[src/rtl/riscv_pkg.sv]
// Shared core definitions: opcode map, fetch FSM states and reset constants.
package riscv_pkg;

  localparam logic [6:0] OPC_LUI      = 7'b0110111;
  localparam logic [6:0] OPC_AUIPC    = 7'b0010111;
  localparam logic [6:0] OPC_JAL      = 7'b1101111;
  localparam logic [6:0] OPC_JALR     = 7'b1100111;
  localparam logic [6:0] OPC_BRANCH   = 7'b1100011;
  localparam logic [6:0] OPC_LOAD     = 7'b0000011;
  localparam logic [6:0] OPC_STORE    = 7'b0100011;
  localparam logic [6:0] OPC_OP_IMM   = 7'b0010011;
  localparam logic [6:0] OPC_OP       = 7'b0110011;
  localparam logic [6:0] OPC_MISC_MEM = 7'b0001111;
  localparam logic [6:0] OPC_SYSTEM   = 7'b1110011;

  // addi x0, x0, 0
  localparam logic [31:0] NOP_INSTR    = 32'h0000_0013;
  localparam logic [31:0] RESET_PC_DEF = 32'h8000_0000;

  typedef enum logic [1:0] {
    S_REQ  = 2'd0,
    S_WAIT = 2'd1,
    S_HOLD = 2'd2
  } ifu_state_t;

endpackage

[src/rtl/riscv_ifu_if.sv]
// Fetch-unit bus: instruction-memory request/response plus the decode handshake.
interface riscv_ifu_if #(
  parameter int XLEN = 32
);
  logic            imem_req_valid;
  logic            imem_req_ready;
  logic [XLEN-1:0] imem_req_addr;
  logic            imem_rsp_valid;
  logic [31:0]     imem_rsp_data;
  logic            if_valid;
  logic            if_ready;
  logic [XLEN-1:0] if_pc;
  logic [31:0]     if_instr;

  // master: the fetch unit
  modport master (
    output imem_req_valid, imem_req_addr, if_valid, if_pc, if_instr,
    input  imem_req_ready, imem_rsp_valid, imem_rsp_data, if_ready
  );

  // slave: memory and decode side
  modport slave (
    input  imem_req_valid, imem_req_addr, if_valid, if_pc, if_instr,
    output imem_req_ready, imem_rsp_valid, imem_rsp_data, if_ready
  );
endinterface

[src/rtl/riscv_ifu.sv]
// Instruction fetch unit: owns the PC, keeps one imem request in flight and
// holds the fetched word for decode; execute redirects squash in-flight fetches.
module riscv_ifu
  import riscv_pkg::*;
#(
  parameter int              XLEN     = 32,
  parameter logic [XLEN-1:0] RESET_PC = XLEN'(RESET_PC_DEF)
) (
  input  logic            clk,
  input  logic            rst,
  input  logic            redirect_valid,
  input  logic [XLEN-1:0] redirect_pc,
  riscv_ifu_if.master     bus
);

  ifu_state_t      state_q, state_d;
  logic [XLEN-1:0] pc_q, pc_d;
  logic            drop_q, drop_d;
  logic            vld_q, vld_d;
  logic [XLEN-1:0] ifpc_q, ifpc_d;
  logic [31:0]     instr_q, instr_d;

  logic [XLEN-1:0] redir_pc;
  logic [XLEN-1:0] pc_inc;
  logic            req_hs;

  assign redir_pc = redirect_pc & ~XLEN'(3);
  assign pc_inc   = pc_q + XLEN'(4);
  assign req_hs   = (state_q == S_REQ) && bus.imem_req_ready;

  always_ff @(posedge clk) begin
    if (rst) begin
      state_q <= S_REQ;
      pc_q    <= RESET_PC;
      drop_q  <= 1'b0;
      vld_q   <= 1'b0;
      ifpc_q  <= '0;
      instr_q <= NOP_INSTR;
    end else begin
      state_q <= state_d;
      pc_q    <= pc_d;
      drop_q  <= drop_d;
      vld_q   <= vld_d;
      ifpc_q  <= ifpc_d;
      instr_q <= instr_d;
    end
  end

  always_comb begin
    state_d = state_q;
    pc_d    = pc_q;
    drop_d  = drop_q;
    vld_d   = vld_q;
    ifpc_d  = ifpc_q;
    instr_d = instr_q;
    unique case (state_q)
      S_REQ: begin
        // unaccepted address may retarget; accepted one becomes stale
        if (redirect_valid) pc_d = redir_pc;
        if (req_hs) begin
          state_d = S_WAIT;
          drop_d  = redirect_valid;
        end
      end
      S_WAIT: begin
        if (bus.imem_rsp_valid) begin
          state_d = S_REQ;
          drop_d  = 1'b0;
          if (redirect_valid) begin
            pc_d = redir_pc;
          end else if (!drop_q) begin
            instr_d = bus.imem_rsp_data;
            ifpc_d  = pc_q;
            vld_d   = 1'b1;
            pc_d    = pc_inc;
            state_d = S_HOLD;
          end
        end else if (redirect_valid) begin
          pc_d   = redir_pc;
          drop_d = 1'b1;
        end
      end
      S_HOLD: begin
        if (redirect_valid || bus.if_ready) begin
          vld_d   = 1'b0;
          state_d = S_REQ;
          if (redirect_valid) pc_d = redir_pc;
        end
      end
      default: state_d = S_REQ;
    endcase
  end

  assign bus.imem_req_valid = (state_q == S_REQ);
  assign bus.imem_req_addr  = pc_q;
  assign bus.if_valid       = vld_q;
  assign bus.if_pc          = ifpc_q;
  assign bus.if_instr       = instr_q;

endmodule

[src/flat_wrapper.sv]
// flat-port wrapper written by rule: the top's interface ports become plain ports
module riscv_ifu_flat import riscv_pkg::*;
#(
  parameter int              XLEN     = 32,
  parameter logic [XLEN-1:0] RESET_PC = XLEN'(RESET_PC_DEF)
)
  (clk, rst, redirect_valid, redirect_pc, bus_imem_req_valid, bus_imem_req_addr, bus_if_valid, bus_if_pc, bus_if_instr, bus_imem_req_ready, bus_imem_rsp_valid, bus_imem_rsp_data, bus_if_ready);
  riscv_ifu_if #(.XLEN(XLEN)) bus_i ();
  input  logic clk;
  input  logic rst;
  input  logic redirect_valid;
  input  logic [XLEN-1:0] redirect_pc;
  output wire logic [$bits(bus_i.imem_req_valid)-1:0] bus_imem_req_valid;
  output wire logic [$bits(bus_i.imem_req_addr)-1:0] bus_imem_req_addr;
  output wire logic [$bits(bus_i.if_valid)-1:0] bus_if_valid;
  output wire logic [$bits(bus_i.if_pc)-1:0] bus_if_pc;
  output wire logic [$bits(bus_i.if_instr)-1:0] bus_if_instr;
  input wire logic [$bits(bus_i.imem_req_ready)-1:0] bus_imem_req_ready;
  input wire logic [$bits(bus_i.imem_rsp_valid)-1:0] bus_imem_rsp_valid;
  input wire logic [$bits(bus_i.imem_rsp_data)-1:0] bus_imem_rsp_data;
  input wire logic [$bits(bus_i.if_ready)-1:0] bus_if_ready;
  assign bus_imem_req_valid = bus_i.imem_req_valid;
  assign bus_imem_req_addr = bus_i.imem_req_addr;
  assign bus_if_valid = bus_i.if_valid;
  assign bus_if_pc = bus_i.if_pc;
  assign bus_if_instr = bus_i.if_instr;
  assign bus_i.imem_req_ready = bus_imem_req_ready;
  assign bus_i.imem_rsp_valid = bus_imem_rsp_valid;
  assign bus_i.imem_rsp_data = bus_imem_rsp_data;
  assign bus_i.if_ready = bus_if_ready;
  riscv_ifu #(.XLEN(XLEN), .RESET_PC(RESET_PC)) u_core (.clk(clk), .rst(rst), .redirect_valid(redirect_valid), .redirect_pc(redirect_pc), .bus(bus_i));
endmodule
[config.mk]
export PLATFORM = asap7
export DESIGN_NAME = riscv_ifu_flat
export DESIGN_NICKNAME = d
export VERILOG_FILES = /design/src/rtl/riscv_pkg.sv /design/src/rtl/riscv_ifu_if.sv /design/src/rtl/riscv_ifu.sv /design/src/flat_wrapper.sv
export SDC_FILE = /design/constraint.sdc
export NUM_CORES = 1
export LEC_CHECK = 0
export BUFFER_PORTS_ARGS = -buffer_cell BUFx2_ASAP7_75t_R
export CELL_PAD_IN_SITES_DETAIL_PLACEMENT = 1
export CELL_PAD_IN_SITES_GLOBAL_PLACEMENT = 1
export CORE_UTILIZATION = 42
export CORNER = BC
export CTS_BUF_LIST = BUFx2_ASAP7_75t_R BUFx4_ASAP7_75t_R BUFx8_ASAP7_75t_R
export DETAILED_ROUTE_END_ITERATION = 10
export PLACE_DENSITY = 0.92
export SLEW_MARGIN = 20
export SYNTH_ARGS = -nofsm -noshare
export SYNTH_HDL_FRONTEND = slang
export SYNTH_SLANG_ARGS = --single-unit
[constraint.sdc]
# times in ps, capacitances in fF
create_clock -name clk -period 250 [get_ports clk]
set_input_delay 62.5 -clock clk [delete_from_list [all_inputs] [get_ports clk]]
set_output_delay 62.5 -clock clk [all_outputs]
set_load 1 [all_outputs]
### Word-level counts from Yosys, hierarchy flattened

Cells that the tools add are included.
W data, S select, Z words.

* register bits after elaboration: 100
* bits in latches: 0
* memory bits (writable): 0
* memory bits (read-only): 0
* input bits: 70
* output and inout bits: 98
* word-level logic and storage cells: 50
* memories: 0

* add/subtract/negate cells: 1
* multipliers: 0
* div/mod/pow operators: 0
* order comparisons: 0
* equality and inequality tests: 9
* shift-type cells: 0
* multiplexer cells: 21
* bitwise operators: 2
* reductions and logical operators: 11

Operators by type and width (count)
* $mux W32: 5
* $pmux W32 S3: 1
* $add A32 B3 Y32 const B: 1
* $mux W2: 5
* $reduce_and A3 Y1: 3
* $mux W1: 7
* $ne A2 B2 Y1 const B: 3
* $pmux W2 S3: 1
* $reduce_and A5 Y1: 1
* $ne A2 B1 Y1 const B: 2
* $ne A4 B4 Y1 const B: 1
* $pmux W1 S2: 2
* $reduce_and A4 Y1: 1
* $reduce_bool A2 Y1: 2
* $ne A3 B3 Y1 const B: 1
* $reduce_bool A3 Y1: 1
* $eq A2 B1 Y1 const B: 1
* $eq A2 B2 Y1 const B: 1
* $logic_not A2 Y1: 1
* $not A1 Y1: 2
* $logic_and A1 B1 Y1: 1
* $logic_or A1 B1 Y1: 1

### Logic depth before layout (Yosys ltp)

Gate-level depths: netlist of the first run.

* depth in word-level cells: 5
* depth in mapped cells: 7
* depth with buffers taken out: 5

### Worst setup path before layout of the first run

Ideal clock, no wire load.

* path kind: flip-flop to flip-flop
* start point: reg u_core.pc_q[3] (netlist: u_core.bus.imem_req_addr[3])
* end point: reg u_core.pc_q[10] (netlist: u_core.bus.imem_req_addr[10])
* arrival: 211.6 ps
* required time: 236.9 ps
* setup slack: 25.3 ps
* stages on the path, launching flop included: 7
* period minus slack after synthesis: 224.7 ps
* cells stage by stage: DFFHQNx1 > OR5x1 > OR5x1 > BUFx3 > OR5x1 > OA211x2 > AOI211x1

* word-level cells in the longest chain between the ends: 5

RTL lines
* from (decl): RTL line riscv_ifu.sv:17 `logic [XLEN-1:0] pc_q, pc_d;`
* from (signal assigned): RTL line riscv_ifu.sv:41 `pc_q <= pc_d;`
* $add A32 B3 Y32: RTL line riscv_ifu.sv:28 `assign pc_inc = pc_q + XLEN'(4);`
* $mux W32: RTL line riscv_ifu.sv:71 `end else if (!drop_q) begin`
* $mux W32: RTL line riscv_ifu.sv:69 `if (redirect_valid) begin`
* $mux W32: RTL line riscv_ifu.sv:66 `if (bus.imem_rsp_valid) begin`
* $pmux W32 S3: RTL line riscv_ifu.sv:56 `unique case (state_q)`

Every way passes these cells. The select of a mux whose other input is x is not followed.
A chain may end at the register's enable or synchronous reset.

### Worst setup path after layout of the first run

* start point: reg u_core.pc_q[6] (netlist: u_core.bus.imem_req_addr[6])
* end point: reg u_core.pc_q[10] (netlist: u_core.bus.imem_req_addr[10])

Same word-level chain as after synthesis.

==> results.md, run 1 <==
Status:
- The flow ran to the end, and the final reports show no timing, DRC or antenna violations.

Finish:
- The leading cell type in the layout, fill and taps excluded is BUFx2_ASAP7_75t_R.
- The library cells used most frequently in the layout, excluding fill and tap cells, are 165 x BUFx2_ASAP7_75t_R, 110 x INVx1_ASAP7_75t_R, 100 x DFFHQNx1_ASAP7_75t_R.
- The proportion of layout cells with a drive suffix above 1 is 0.470.
- The utilization after layout is 0.516.
- The final layout contains 839 nets.
- The number of antenna diodes in the final layout is 0.
- The area added between synthesis and finish is 21.2%.

Yosys:
- The sequential cell area fraction in the yosys report is 0.390.
- In this run, synthesis produced a sequential element count of 100.
- The synthesized netlist occupies a cell area of 74.8 um2.
- Yosys attributes the largest share of cell area to DFFHQNx1_ASAP7_75t_R 39%, OA211x2_ASAP7_75t_R 11%, INVx1_ASAP7_75t_R 6.4%.
- Of the post-synthesis cell area, the dominant cell type holds 0.390.
- The count of warnings emitted by yosys is 1.
- The number of nets produced by synthesis is between 600 and 700.
- The biggest area consumer among synthesized cells is DFFHQNx1_ASAP7_75t_R.
- A synthesized cell averages about 0.12 um2.
- In the synthesized netlist, the number of instances is 611.
- The number of library cell types mapped by synthesis is 29.

Routing:
- After detailed routing, the total wire length is ~2000 um.
- For this run, design rule violations remaining after detail routing come to 0.
- The highest metal layer carrying signal wires in the routed design is M5.
- Once detail routing completed, the nets flagged for antenna violations numbered 0.
- After detailed routing, the average wire length per cell comes to around 2.3 um.
- Using the TritonRoute via totals, the vias-per-cell ratio works out to approximately 7.3.
- After detailed routing, the M4 layer carries between 150 and 200 um of wire.
- The total M3 wirelength after detailed routing is 992 um.
- The detailed-routing iteration count for the pre-antenna-repair pass is 4.
- The detailed-routing wirelength on M2 is 722 um.
- The number of DRC violations after detailed-routing iteration 0 is between 100 and 150.
- The total number of vias is between 6k and 7k.

Global route:
- Global routing finished with a remaining overflow of 0.
- Entering global routing, the biggest net connects 37 pins.
- The global-route wire length before repair is around 3000 um.
- In the global route stage, overall resource usage came out at 0.102.
- The via count of the first global-routing pass is 6,161.

Setup path:
- The capturing element type of the critical path is a flip-flop.
- STA classifies the critical path startpoint as a flip-flop.
- The critical path's most frequent cell is OR5x1_ASAP7_75t_R.
- The endpoint of the worst-slack reg-to-reg timing path is u_core.bus.imem_req_addr[10].
- The depth of the most critical reg-to-reg path is 5.
- Broken down by cell family, the worst path's largest delay share belongs to simple AND/OR/NAND/NOR gates.
- Of all nets on the critical path, the largest fanout is 11.
- In this run the critical register-to-register path is launched from u_core.bus.imem_req_addr[6].
- The critical path goes through OR5x1, OR5x1, OR5x1, OA211x2, AOI211x1.
- Setup slack on the worst reg-to-reg path comes out at between 10 and 15 ps.
- STA puts the critical path data arrival time at approximately 280 ps.
- At the worst endpoint, the required time is roughly 290 ps.
- The count of buffering cells on the critical path with inverters included is 0.
- The worst setup path is of the flip-flop to flip-flop kind.
- The highest cell delay on the worst timing path is just over 60 ps.
- The cell with the biggest individual delay on the critical path is OR5x1_ASAP7_75t_R.

Power:
- The share of total power dissipated in the clock network is 0.270.
- Summing internal, switching and leakage power gives 0.00119 W.
- Dividing total power by cell area gives a power density of about 13,000 mW/mm2.
- The combinational share of power is 0.178.
- The sequential fraction of design power is 0.552.
- The net switching power figure is approximately 0.00033 W.
- The worst-case IR drop observed on VDD is between 3000 and 4000 uV.
- The analysis attributes to cell leakage a power of between 50 and 60 nW.
- The share of total power consumed by net switching is 0.280.
- The internal power contribution is approximately 0.00086 W.

Die:
- In this run the count of I/O pins placed on the die edge is approximately 170.
- The core region is 176 um2.
- The row count is 49.
- The floorplan step set the die height to between 15 and 20 um.
- The total die area is roughly 240 um2.
- From left edge to right edge, the die measures around 15 um.
- The starting density of the core is 0.426.

STA:
- At the pin with the least slew margin, the transition time is between 80 and 90 ps.
- The worst path in the final design needs a cycle of 237 ps, including I/O delays and setup.
- Of the available clock period, the critical path in the final layout requires 0.949.
- The number of failing setup endpoints in the final timing report is 0.
- In the final timing run, aggregate negative setup slack is 0 ps.
- Based on the critical path, the design can be clocked at up to 4210 MHz.
- The clock arrives with between 3 and 4 ps of skew.
- Setup repair after global routing left no endpoint under its margin.
- The count of final max-slew check failures came to 0.
- Setup slack closes at 12.7 ps.
- The number of hold violations in the final report is 0.
- Headroom to the max-slew limit came out at 0.722.

Hold path:
- The path class of the tightest hold or removal check is primary input to flip-flop.
- The worst hold path passes through 3 cells.
- The worst hold path terminates at u_core.bus.imem_req_addr[8].
- The launch instance of the worst min-delay path is redirect_pc[8].

Clocking:
- The later pin in the worst-skew pair is clocked with a latency of a little under 50 ps.
- The clock passes through at most 2 buffers.
- TritonCTS built the clock tree.
- The clock-pin transition on the worst setup and hold timing paths is 22 ps.
- The clock root buffer is BUFx4_ASAP7_75t_R.
- The number of clock sinks seen by CTS is 100.
- The number of buffers created by CTS is 9.
- The number of buffers inserted by post-CTS setup repair is 0.
- The count of hold buffers inserted by post-cts repair is 0.
- The H-tree was split into 3 levels.
- The post-CTS resize count is 0.

Job:
- Max-cap violations in this run came to 0.

Placement:
- The detailed placer's ending HPWL is around 1500 um.
- Input and output buffers added on the ports amount to 165.
- The placement-stage worst setup slack is roughly 9.5 ps.
- The placer's final routability congestion estimate is 0.561.
-- cell families (layout without fill, tap and decap cells) --
family,Yosys count,after routing,share of synthesized area
xor gates and xnor gates,1,1,0.00214
AOI/OAI and AO/OA,168,168,0.267
buffers and inverters,156,318,0.109
and+or+nand+nor,186,186,0.232
DFF,100,100,0.390
-- layer usage --
metal | up-vias | track usage
M1 | 2421 | -
M2 | 3406 | 0.221
M3 | 417 | 0.212
M4 | 125 | 0.0249
M5 | 0 | 0.0393
M6 | 0 | 0
M7 | - | 0
-- tightest hold or removal path: stages --
cell and delay, ps:
BUFx2_ASAP7_75t_R 11, NAND2x1_ASAP7_75t_R 7, AOI221x1_ASAP7_75t_R 10
-- flip-flops by register name (all words and copies together), names as in the netlist --
register                  count
u_core.bus.if_instr          32
u_core.state_q                2
u_core.bus.if_valid           1
u_core.bus.if_pc             32
u_core.drop_q                 1
u_core.bus.imem_req_addr     32
-- power by group through the flow --
stage | logic [W] | clock network, W | registers, W
2_1_floorplan | 0.000138 | 0 | 0.000679
3_3_place_gp | 0.000207 | 0 | 0.000682
3_5_place_dp | 0.000213 | 0 | 0.000683
4_1_cts | 0.000214 | 0.000323 | 0.000659
6_report | 0.000213 | 0.000323 | 0.000659
5_1_grt | 0.000222 | 0.000341 | 0.000661
-- stage by stage --
step	cell area [um2]	hold WS, ps	instances
after floorplan	74.8	35.8	611
after global placement	89.2	37.1	856
after detailed placement	89.2	37.0	856
after CTS	90.7	28.6	871
after global routing	90.7	27.8	871
final	90.7	29.7	871
-- synth_stat cells, drive strengths merged --
cell	instances
INV	110
DFFHQN	100
OA211	71
OR2	50
BUF	46
NAND2	40
AO21	26
OR4	21
OA21	19
OR5	15
NOR2	14
OR3	13
AND4	11
AND3	10
AOI21	10
AND2	9
OAI21	9
AO32	8
AO22	5
AOI211	5
AOI221	5
AO221	4
OA31	4
NOR3	2
AND5	1
AOI22	1
OAI22	1
XNOR2	1
-- layout make-up --
cell class	count	area, um2
fill	1285	85.1
multi-input combinational	355	37.5
sequential	100	29.2
timing repair buffer	193	14.9
inverter	110	4.81
tap	98	2.86
clock buffer	10	1.09
clock inverter	5	0.335
-- worst max path at each step --
stage | slack [ps] | from | end | cells after the start
after floorplan | 25 | u_core.bus.imem_req_addr[3] | u_core.bus.imem_req_addr[10] | 6
after global placement | 11 | bus_imem_rsp_valid | u_core.bus.imem_req_addr[10] | 6
after detailed placement | 9 | bus_imem_rsp_valid | u_core.bus.imem_req_addr[10] | 6
after CTS | 14 | u_core.bus.imem_req_addr[2] | u_core.bus.imem_req_addr[10] | 5
after global routing | 10 | u_core.bus.imem_req_addr[2] | u_core.bus.imem_req_addr[10] | 5
final | 13 | u_core.bus.imem_req_addr[6] | u_core.bus.imem_req_addr[10] | 5
Note: power is estimated with default switching activity, not from simulation.
==> inputs of run 2 (changes only) <==
--- a/config.mk
+++ b/config.mk
@@ -5,6 +5,7 @@
 export SDC_FILE = /design/constraint.sdc
 export NUM_CORES = 1
 export LEC_CHECK = 0
+export ABC_AREA = 1
 export BUFFER_PORTS_ARGS = -buffer_cell BUFx2_ASAP7_75t_R
 export CELL_PAD_IN_SITES_DETAIL_PLACEMENT = 1
 export CELL_PAD_IN_SITES_GLOBAL_PLACEMENT = 1
@@ -12,7 +13,7 @@
 export CORNER = BC
 export CTS_BUF_LIST = BUFx2_ASAP7_75t_R BUFx4_ASAP7_75t_R BUFx8_ASAP7_75t_R
 export DETAILED_ROUTE_END_ITERATION = 10
-export PLACE_DENSITY = 0.92
+export PLACE_DENSITY = 0.91
 export SLEW_MARGIN = 20
 export SYNTH_ARGS = -nofsm -noshare
 export SYNTH_HDL_FRONTEND = slang
==> results.md, run 2 <==
Yosys:
- The proportion of synthesized flip-flops having asynchronous set or reset is 0 (unchanged).
- For this run, the leading register cell type out of synthesis is DFFHQNx1_ASAP7_75t_R.
- The area share of the largest cell type after synthesis is 0.347 (-0.0426).
- The mean post-synth cell area is 0.119 um2 (-3.1%).
- The area of the mapped netlist came to 84.0 um2 (+12%).
- The cell count after synthesis is 708 (+16%).
- The flip-flop and latch count after synthesis came to 100 (unchanged).
- The count of warnings emitted by yosys is 1 (unchanged).
- The number of library cell types mapped by synthesis is 36 (+24%).
- Ranked by total cell area, the synthesized netlist is headed by DFFHQNx1_ASAP7_75t_R 35%, OA21x2_ASAP7_75t_R 18%, INVx1_ASAP7_75t_R 5.8%.
- By count the netlist is led by 147 x OA21x2_ASAP7_75t_R, 112 x INVx1_ASAP7_75t_R, 100 x DFFHQNx1_ASAP7_75t_R, 52 x NAND2x1_ASAP7_75t_R, 48 x NOR2x1_ASAP7_75t_R.
- The cell with the most instances after synthesis is OA21x2_ASAP7_75t_R.
- The sequential cell area fraction in the yosys report is 0.347 (-0.0426).
- The synthesized design spends more area on one cell type than any other, namely DFFHQNx1_ASAP7_75t_R.
- The number of nets produced by synthesis is 778 (+14%).

Clocking:
- The clock-pin transition on the worst setup and hold timing paths was 22 ps (about the same).
- The clock root buffer is BUFx4_ASAP7_75t_R.
- The count of hold buffers inserted by post-cts repair is 0 (unchanged).
- The source-to-sink clock delay at the later pin of the worst-skew pair came to 50 ps (about the same).
- The number of buffers created by CTS was 9 (unchanged).
- The number of clock sinks seen by CTS is 100 (unchanged).
- The number of levels the H-tree was split into is 3 (unchanged).
- The post-CTS resize count is 0 (unchanged).
- The number of buffers inserted by post-CTS setup repair is 0 (unchanged).
- TritonCTS built the clock tree.
- The buffer levels on the longest clock path is 2 (unchanged).

Setup path:
- STA classifies the critical path startpoint as a flip-flop.
- The cell with the biggest individual delay on the critical path is DFFHQNx1_ASAP7_75t_R.
- The maximum fanout count along the critical path is 22 (+11).
- The highest cell delay on the worst timing path is 61 ps (about the same).
- The signal on the critical path passes through AND3x4, AND3x2, NOR2x2, INVx3, OA21x2, OA21x2.
- The data arrival time of the worst path is 276 ps (about the same).
- The critical path in this run is classified as flip-flop to flip-flop.
- The worst setup path is captured at a flip-flop.
- The required time reported for the critical path endpoint is 293 ps (+4 ps).
- The critical path's most frequent cell is OA21x2_ASAP7_75t_R.

STA:
- The number of hold violations in the final report was 0 (unchanged).
- The transition at the pin with the smallest max-transition slack is 103 ps (+14.1 ps).
- Setup repair after global routing left no endpoint under its margin.
- The share of the cycle needed by the critical path after routing is 0.934 (-0.0151).
- The worst clock skew is 3.50 ps (+0.0427 ps).
- The count of final max-slew check failures is 0 (unchanged).
- The number of failing setup endpoints in the final timing report was 0 (unchanged).
- The final worst setup slack is 16.5 ps (+3.77 ps).
- The setup total negative slack came to 0 ps (unchanged).
- The final critical-path required period was 234 ps (-3.77 ps).
- The highest attainable clock frequency is 4280 MHz (+1.6%).
- The worst slew slack as a fraction of its limit is 0.678 (-0.0442).

Routing:
- The total detailed-routing wirelength came to 2020 um (+0.20%).
- The wire length per cell after detailed routing came to 2.08 um (-10%).
- The per-cell via count in the routed design is 6.66 (-8.9%).
- The number of remaining DRC errors is 0 (unchanged).
- The number of DRC violations after detailed-routing iteration 0 is 79 (-46%).
- The detailed-routing iteration count for the pre-antenna-repair pass is 3 (-1).
- The total number of vias is 6,470 (+1.6%).
- The remaining number of nets flagged by the antenna check after routing is 0 (unchanged).

Power:
- The power density over cell area is 12,800 mW/mm2 (-3.0%).
- The leakage power came to 63.6 nW (+9.3%).
- The maximum vdd ir drop is 3070 uV (-7.9%).

Placement:
- The placer's final routability congestion estimate was 0.553 (-1.3%).
- The quantity of I/O buffers inserted on ports was 165 (unchanged).
- The detailed placer's ending HPWL is 1590 um (+4.2%).
- The cell count after placement was 955 (+12%).
- The placement-stage worst setup slack is 0.938 ps (-8.55 ps).

Global route:
- The overall global routing resource usage is 0.0945 (-0.00779).
- The total congestion overflow after global routing was 0 (unchanged).
- The maximum number of pins on one net before global-route repair is 40 (+8.1%).
- The global-route wire length before repair came to 3170 um (+3.2%).
- The via count of the first global-routing pass is 6,235 (+1.2%).

Finish:
- The number of non-filler instances in the completed layout is 971 (+11%).
- The area of the multi-input gates is 45.5 um2 (+22%).
- The net count reported at finish is 932 (+11%).
- The library cells used most frequently in the layout, excluding fill and tap cells, are 168 x BUFx2_ASAP7_75t_R, 147 x OA21x2_ASAP7_75t_R, 110 x INVx1_ASAP7_75t_R.
- The sequential cell area was 29.2 um2 (unchanged).
- The proportion of layout cells with a drive suffix above 1 is 0.467 (-0.00247).
- From synthesis to final layout, the design area changed by 17.8%.
- Leaving out fill and tap cells, the most frequent cell in the layout is BUFx2_ASAP7_75t_R.
- The final-layout fill cell count is 1,452 (+13%).
- The utilization after layout is 0.500 (-0.0160).
- The number of diodes is 0 (unchanged).

Die:
- The number of ports placed on the die boundary is 168 (unchanged).
- The core area was 198 um2 (+13%).
- The starting density of the core is 0.424 (-0.00118).
- The total die area is 261 um2 (+11%).
- The row count is 52 (+6.1%).
- The horizontal die dimension is 16.1 um (+5.2%).
- The die span in y came to 16.1 um (+5.2%).

Job:
- The number of max-capacitance violations reported came to 0 (unchanged).

Status:
- The flow ran to the end, and the final reports show no timing, DRC or antenna violations.

Hold path:
- The path category of the worst min-delay check is primary input to flip-flop.
[run 2: cell count changes after synthesis, moves of 10 or more]
cell	before	now
AND2x2_ASAP7_75t_R	9	25
AND3x1_ASAP7_75t_R	10	20
AOI21x1_ASAP7_75t_R	10	31
BUFx2_ASAP7_75t_R	45	27
NAND2x1_ASAP7_75t_R	40	52
NOR2x1_ASAP7_75t_R	14	48
OA211x2_ASAP7_75t_R	71	1
OA21x2_ASAP7_75t_R	19	147
OAI21x1_ASAP7_75t_R	9	35
OR2x2_ASAP7_75t_R	50	0
OR3x1_ASAP7_75t_R	13	3
OR4x1_ASAP7_75t_R	21	7
OR5x1_ASAP7_75t_R	15	0
[run 2: layer usage]
| metal | part of all wire | wire length [um] | up-vias | GRT usage |
|---|---|---|---|---|
| M7 | 0 | 0 | - | 0 |
| M6 | 0 | 0 | 0 | 0 |
| M5 | 0.043 | 88 | 0 | 0.0344 |
| M4 | 0.083 | 168 | 87 | 0.0231 |
| M3 | 0.46 | 928 | 303 | 0.184 |
| M2 | 0.41 | 839 | 3487 | 0.219 |
| M1 | - | - | 2593 | - |
[run 2: cell families (layout without fill, tap and decap cells)]
kind of cell              Yosys count  in the layout  synth area share
AOI/OAI and AO/OA                 254            254             0.318
and+or+nand+nor                   185            185             0.216
buffers and inverters             165            324             0.110
DFF                               100            100             0.347
xor gates and xnor gates            4              4           0.00781
[run 2: final timing paths]
path	startpoint	end	slack, ps	cells after the start
setup / recovery	u_core.state_q[1]	u_core.bus.imem_req_addr[9]	16	6
hold / removal	bus_imem_rsp_data[14]	u_core.bus.if_instr[14]	25	2
setup reg to reg	u_core.state_q[1]	u_core.bus.imem_req_addr[9]	16	6
hold reg to reg	u_core.bus.imem_req_addr[12]	u_core.bus.imem_req_addr[12]	40	1
[run 2: layout make-up]
type	instances	share of cell area
well taps	104	0.0307
clock inverters	4	0.00310
clock buffers	12	0.0115
inverters	122	0.0564
flip-flops and latches	100	0.295
repair buffers	186	0.143
multi-input cells	443	0.460
[run 2: worst max-delay path: cells and delay by family, from the launching register on]
| kind | cells | cell delay [ps] |
|---|---|---|
| AND/OR/NAND/NOR | 3 | 83 |
| flip-flops | 1 | 61 |
| AO/OA/AOI/OAI | 2 | 42 |
| buffers and inverters | 1 | 36 |
[run 2: power breakdown]
group,internal (W),switching [W]
combinational,0.000135,0.000141
sequential,0.000641,0.0000259
clock,0.000110,0.000210
total,0.000886,0.000377
[run 2: per-stage QoR]
step | area, um2 | hold slack, ps | power [W]
global placement | 97.5 | 39.8 | 0.000966
floorplan | 84.0 | 38.0 | 0.000890
detailed placement | 97.5 | 40.4 | 0.000969
finish | 98.9 | 25.2 | 0.00126
global route | 98.9 | 21.4 | 0.00130
CTS | 98.9 | 23.4 | 0.00127
==> inputs of run 3 (changes only) <==
--- a/config.mk
+++ b/config.mk
@@ -14,7 +14,6 @@
 export CTS_BUF_LIST = BUFx2_ASAP7_75t_R BUFx4_ASAP7_75t_R BUFx8_ASAP7_75t_R
 export DETAILED_ROUTE_END_ITERATION = 10
 export PLACE_DENSITY = 0.91
-export SLEW_MARGIN = 20
 export SYNTH_ARGS = -nofsm -noshare
 export SYNTH_HDL_FRONTEND = slang
 export SYNTH_SLANG_ARGS = --single-unit
==> constraint.sdc (replaced) <==
# times in ps, capacitances in fF
create_clock -name clk -period 245 [get_ports clk]
set_input_delay 61.25 -clock clk [delete_from_list [all_inputs] [get_ports clk]]
set_output_delay 61.25 -clock clk [all_outputs]
set_load 1 [all_outputs]
==> results.md, run 3 (same netlist as run 2, synthesis figures left out) <==
Power:
- The leakage power came to 64.3 nW (+1.1%).
- The power density over cell area came to 13,200 mW/mm2 (+3.4%).
- The maximum vdd ir drop is 3450 uV (+12%).

Finish:
- The net count reported at finish is 933 (+0.11%).
- The area of all placed cells without fillers was 99.5 um2 (+0.55%).
- The number of diodes was 0 (unchanged).
- The proportion of layout cells with a drive suffix above 1 is 0.468 (+0.000614).
- The sequential cell area came to 29.2 um2 (unchanged).
- The leading cell type in the layout, fill and taps excluded is BUFx2_ASAP7_75t_R.
- The library cells used most frequently in the layout, excluding fill and tap cells, are 166 x BUFx2_ASAP7_75t_R, 147 x OA21x2_ASAP7_75t_R, 110 x INVx1_ASAP7_75t_R.
- The area of the multi-input gates is 45.5 um2 (unchanged).
- The final-layout fill cell count came to 1,470 (+1.2%).
- The area added between synthesis and finish is 18.4%.

Die:
- The total die area is 261 um2 (unchanged).
- The number of ports placed on the die boundary is 168 (unchanged).
- The horizontal die dimension is 16.1 um (unchanged).
- The die span in y came to 16.1 um (unchanged).
- The starting density of the core is 0.424 (unchanged).
- The core area is 198 um2 (unchanged).
- The row count is 52 (unchanged).

Setup path:
- The capturing element type of the critical path is a flip-flop.
- The setup slack on the worst flop-to-flop path is 22 ps (+5 ps).
- The classification of the worst setup path is flip-flop to flip-flop.
- The maximum fanout count along the critical path was 12 (-45%).
- The data arrival time of the worst path is 261 ps (-15 ps).
- The required time reported for the critical path endpoint is 282 ps (-10 ps).
- The worst setup path is launched from a flip-flop.

Global route:
- The overall global routing resource usage came to 0.0961 (+0.00164).
- The via count of the first global-routing pass is 6,351 (+1.9%).
- The global-route wire length before repair was 3220 um (+1.7%).
- The maximum number of pins on one net before global-route repair is 40 (unchanged).
- The total congestion overflow after global routing was 0 (unchanged).

Routing:
- The wire length per cell after detailed routing is 2.11 um (+1.2%).
- The number of remaining DRC errors is 0 (unchanged).
- The number of DRC violations after detailed-routing iteration 0 is 91 (+15%).
- The total number of vias is 6,576 (+1.6%).
- The detailed-routing iteration count for the pre-antenna-repair pass is 4 (+1).
- The total detailed-routing wirelength came to 2050 um (+1.3%).
- The remaining number of nets flagged by the antenna check after routing is 0 (unchanged).
- The per-cell via count in the routed design came to 6.77 (+1.5%).

Clocking:
- The number of buffers inserted by post-CTS setup repair is 0 (unchanged).
- The number of clock sinks seen by CTS came to 100 (unchanged).
- The count of hold buffers inserted by post-cts repair was 0 (unchanged).
- The clock-pin transition on the worst setup and hold timing paths is 23 ps (about the same).
- TritonCTS built the clock tree.
- The buffer levels on the longest clock path was 2 (unchanged).
- The tree is rooted in a BUFx4_ASAP7_75t_R.
- The source-to-sink clock delay at the later pin of the worst-skew pair is 50 ps (about the same).
- The post-CTS resize count is 0 (unchanged).
- The number of levels the H-tree was split into is 3 (unchanged).
- The number of buffers created by CTS is 9 (unchanged).

STA:
- The number of hold violations in the final report was 0 (unchanged).
- The final critical-path required period is 223 ps (-10.2 ps).
- Setup repair after global routing left no endpoint under its margin.
- The transition at the pin with the smallest max-transition slack is 96.5 ps (-6.48 ps).
- The worst slew slack as a fraction of its limit was 0.698 (+0.0203).
- The share of the cycle needed by the critical path after routing is 0.911 (-0.0227).
- The setup total negative slack came to 0 ps (unchanged).
- The count of final max-slew check failures is 0 (unchanged).
- The highest attainable clock frequency is 4480 MHz (+4.6%).
- The final-layout worst hold slack came to 23.1 ps (-2.04 ps).
- The number of failing setup endpoints in the final timing report is 0 (unchanged).
- The worst clock skew came to 3.58 ps (+0.0776 ps).

Placement:
- The detailed placer's ending HPWL came to 1610 um (+1.0%).
- The quantity of I/O buffers inserted on ports was 165 (unchanged).
- The placer's final routability congestion estimate is 0.553 (about the same).
- The cell area reported after detailed placement is 97.9 um2 (+0.39%).

Job:
- The number of max-capacitance violations reported is 0 (unchanged).

Status:
- The run finished with clean final reports.

Hold path:
- The path category of the worst min-delay check is primary input to flip-flop.
-- run 3: stage by stage --
step / utilization / power, W / worst slack (ps) / std cells
2_1_floorplan: - / 0.000908 / 43.2 / 708
3_3_place_gp: 0.495 / 0.000987 / 12.0 / 956
3_5_place_dp: 0.495 / 0.000991 / 10.1 / 956
4_1_cts: 0.503 / 0.00132 / 23.4 / 972
5_1_grt: 0.503 / 0.00135 / 15.3 / 972
6_report: 0.503 / 0.00131 / 21.7 / 972
-- run 3: where the power goes --
part	total [W]	leakage [nW]	switching [W]	internal, W
clock network	0.000349	1.21	0.000224	0.000126
logic	0.000284	46.9	0.000145	0.000139
registers	0.000681	16.2	0.0000264	0.000654
-- run 3: final cells by class --
type                    instances  share of cell area
multi-input cells             443               0.458
flip-flops and latches        100               0.293
repair buffers                187               0.146
inverters                     122              0.0561
well taps                     104              0.0305
clock buffers                  11              0.0117
clock inverters                 5             0.00440
-- run 3: path summary, 6_finish.rpt --
check,start,end,depth (start not counted)
worst max-delay path,u_core.state_q[1],u_core.bus.imem_req_addr[21],8
worst min-delay path,bus_imem_rsp_data[2],u_core.bus.if_instr[2],2
worst max register to register,u_core.state_q[1],u_core.bus.imem_req_addr[21],8
worst min register to register,u_core.bus.imem_req_addr[12],u_core.bus.imem_req_addr[12],1
-- run 3: worst max-delay path, stage by stage (launching register included) --
cell	delay, ps
DFFHQNx1_ASAP7_75t_R	60
AND3x4_ASAP7_75t_R	39
BUFx6f_ASAP7_75t_R	20
INVx3_ASAP7_75t_R	16
NOR2x2_ASAP7_75t_R	18
NAND2x1_ASAP7_75t_R	16
OAI21x1_ASAP7_75t_R	9
AO21x1_ASAP7_75t_R	19
AOI21x1_ASAP7_75t_R	8
-- run 3: layer usage --
metal,vias to the layer above,GRT usage,routed length [um]
M1,2595,-,-
M2,3554,0.224,815
M3,339,0.186,948
M4,88,0.0233,191
M5,0,0.0371,95
M6,0,0,0
M7,-,0,0
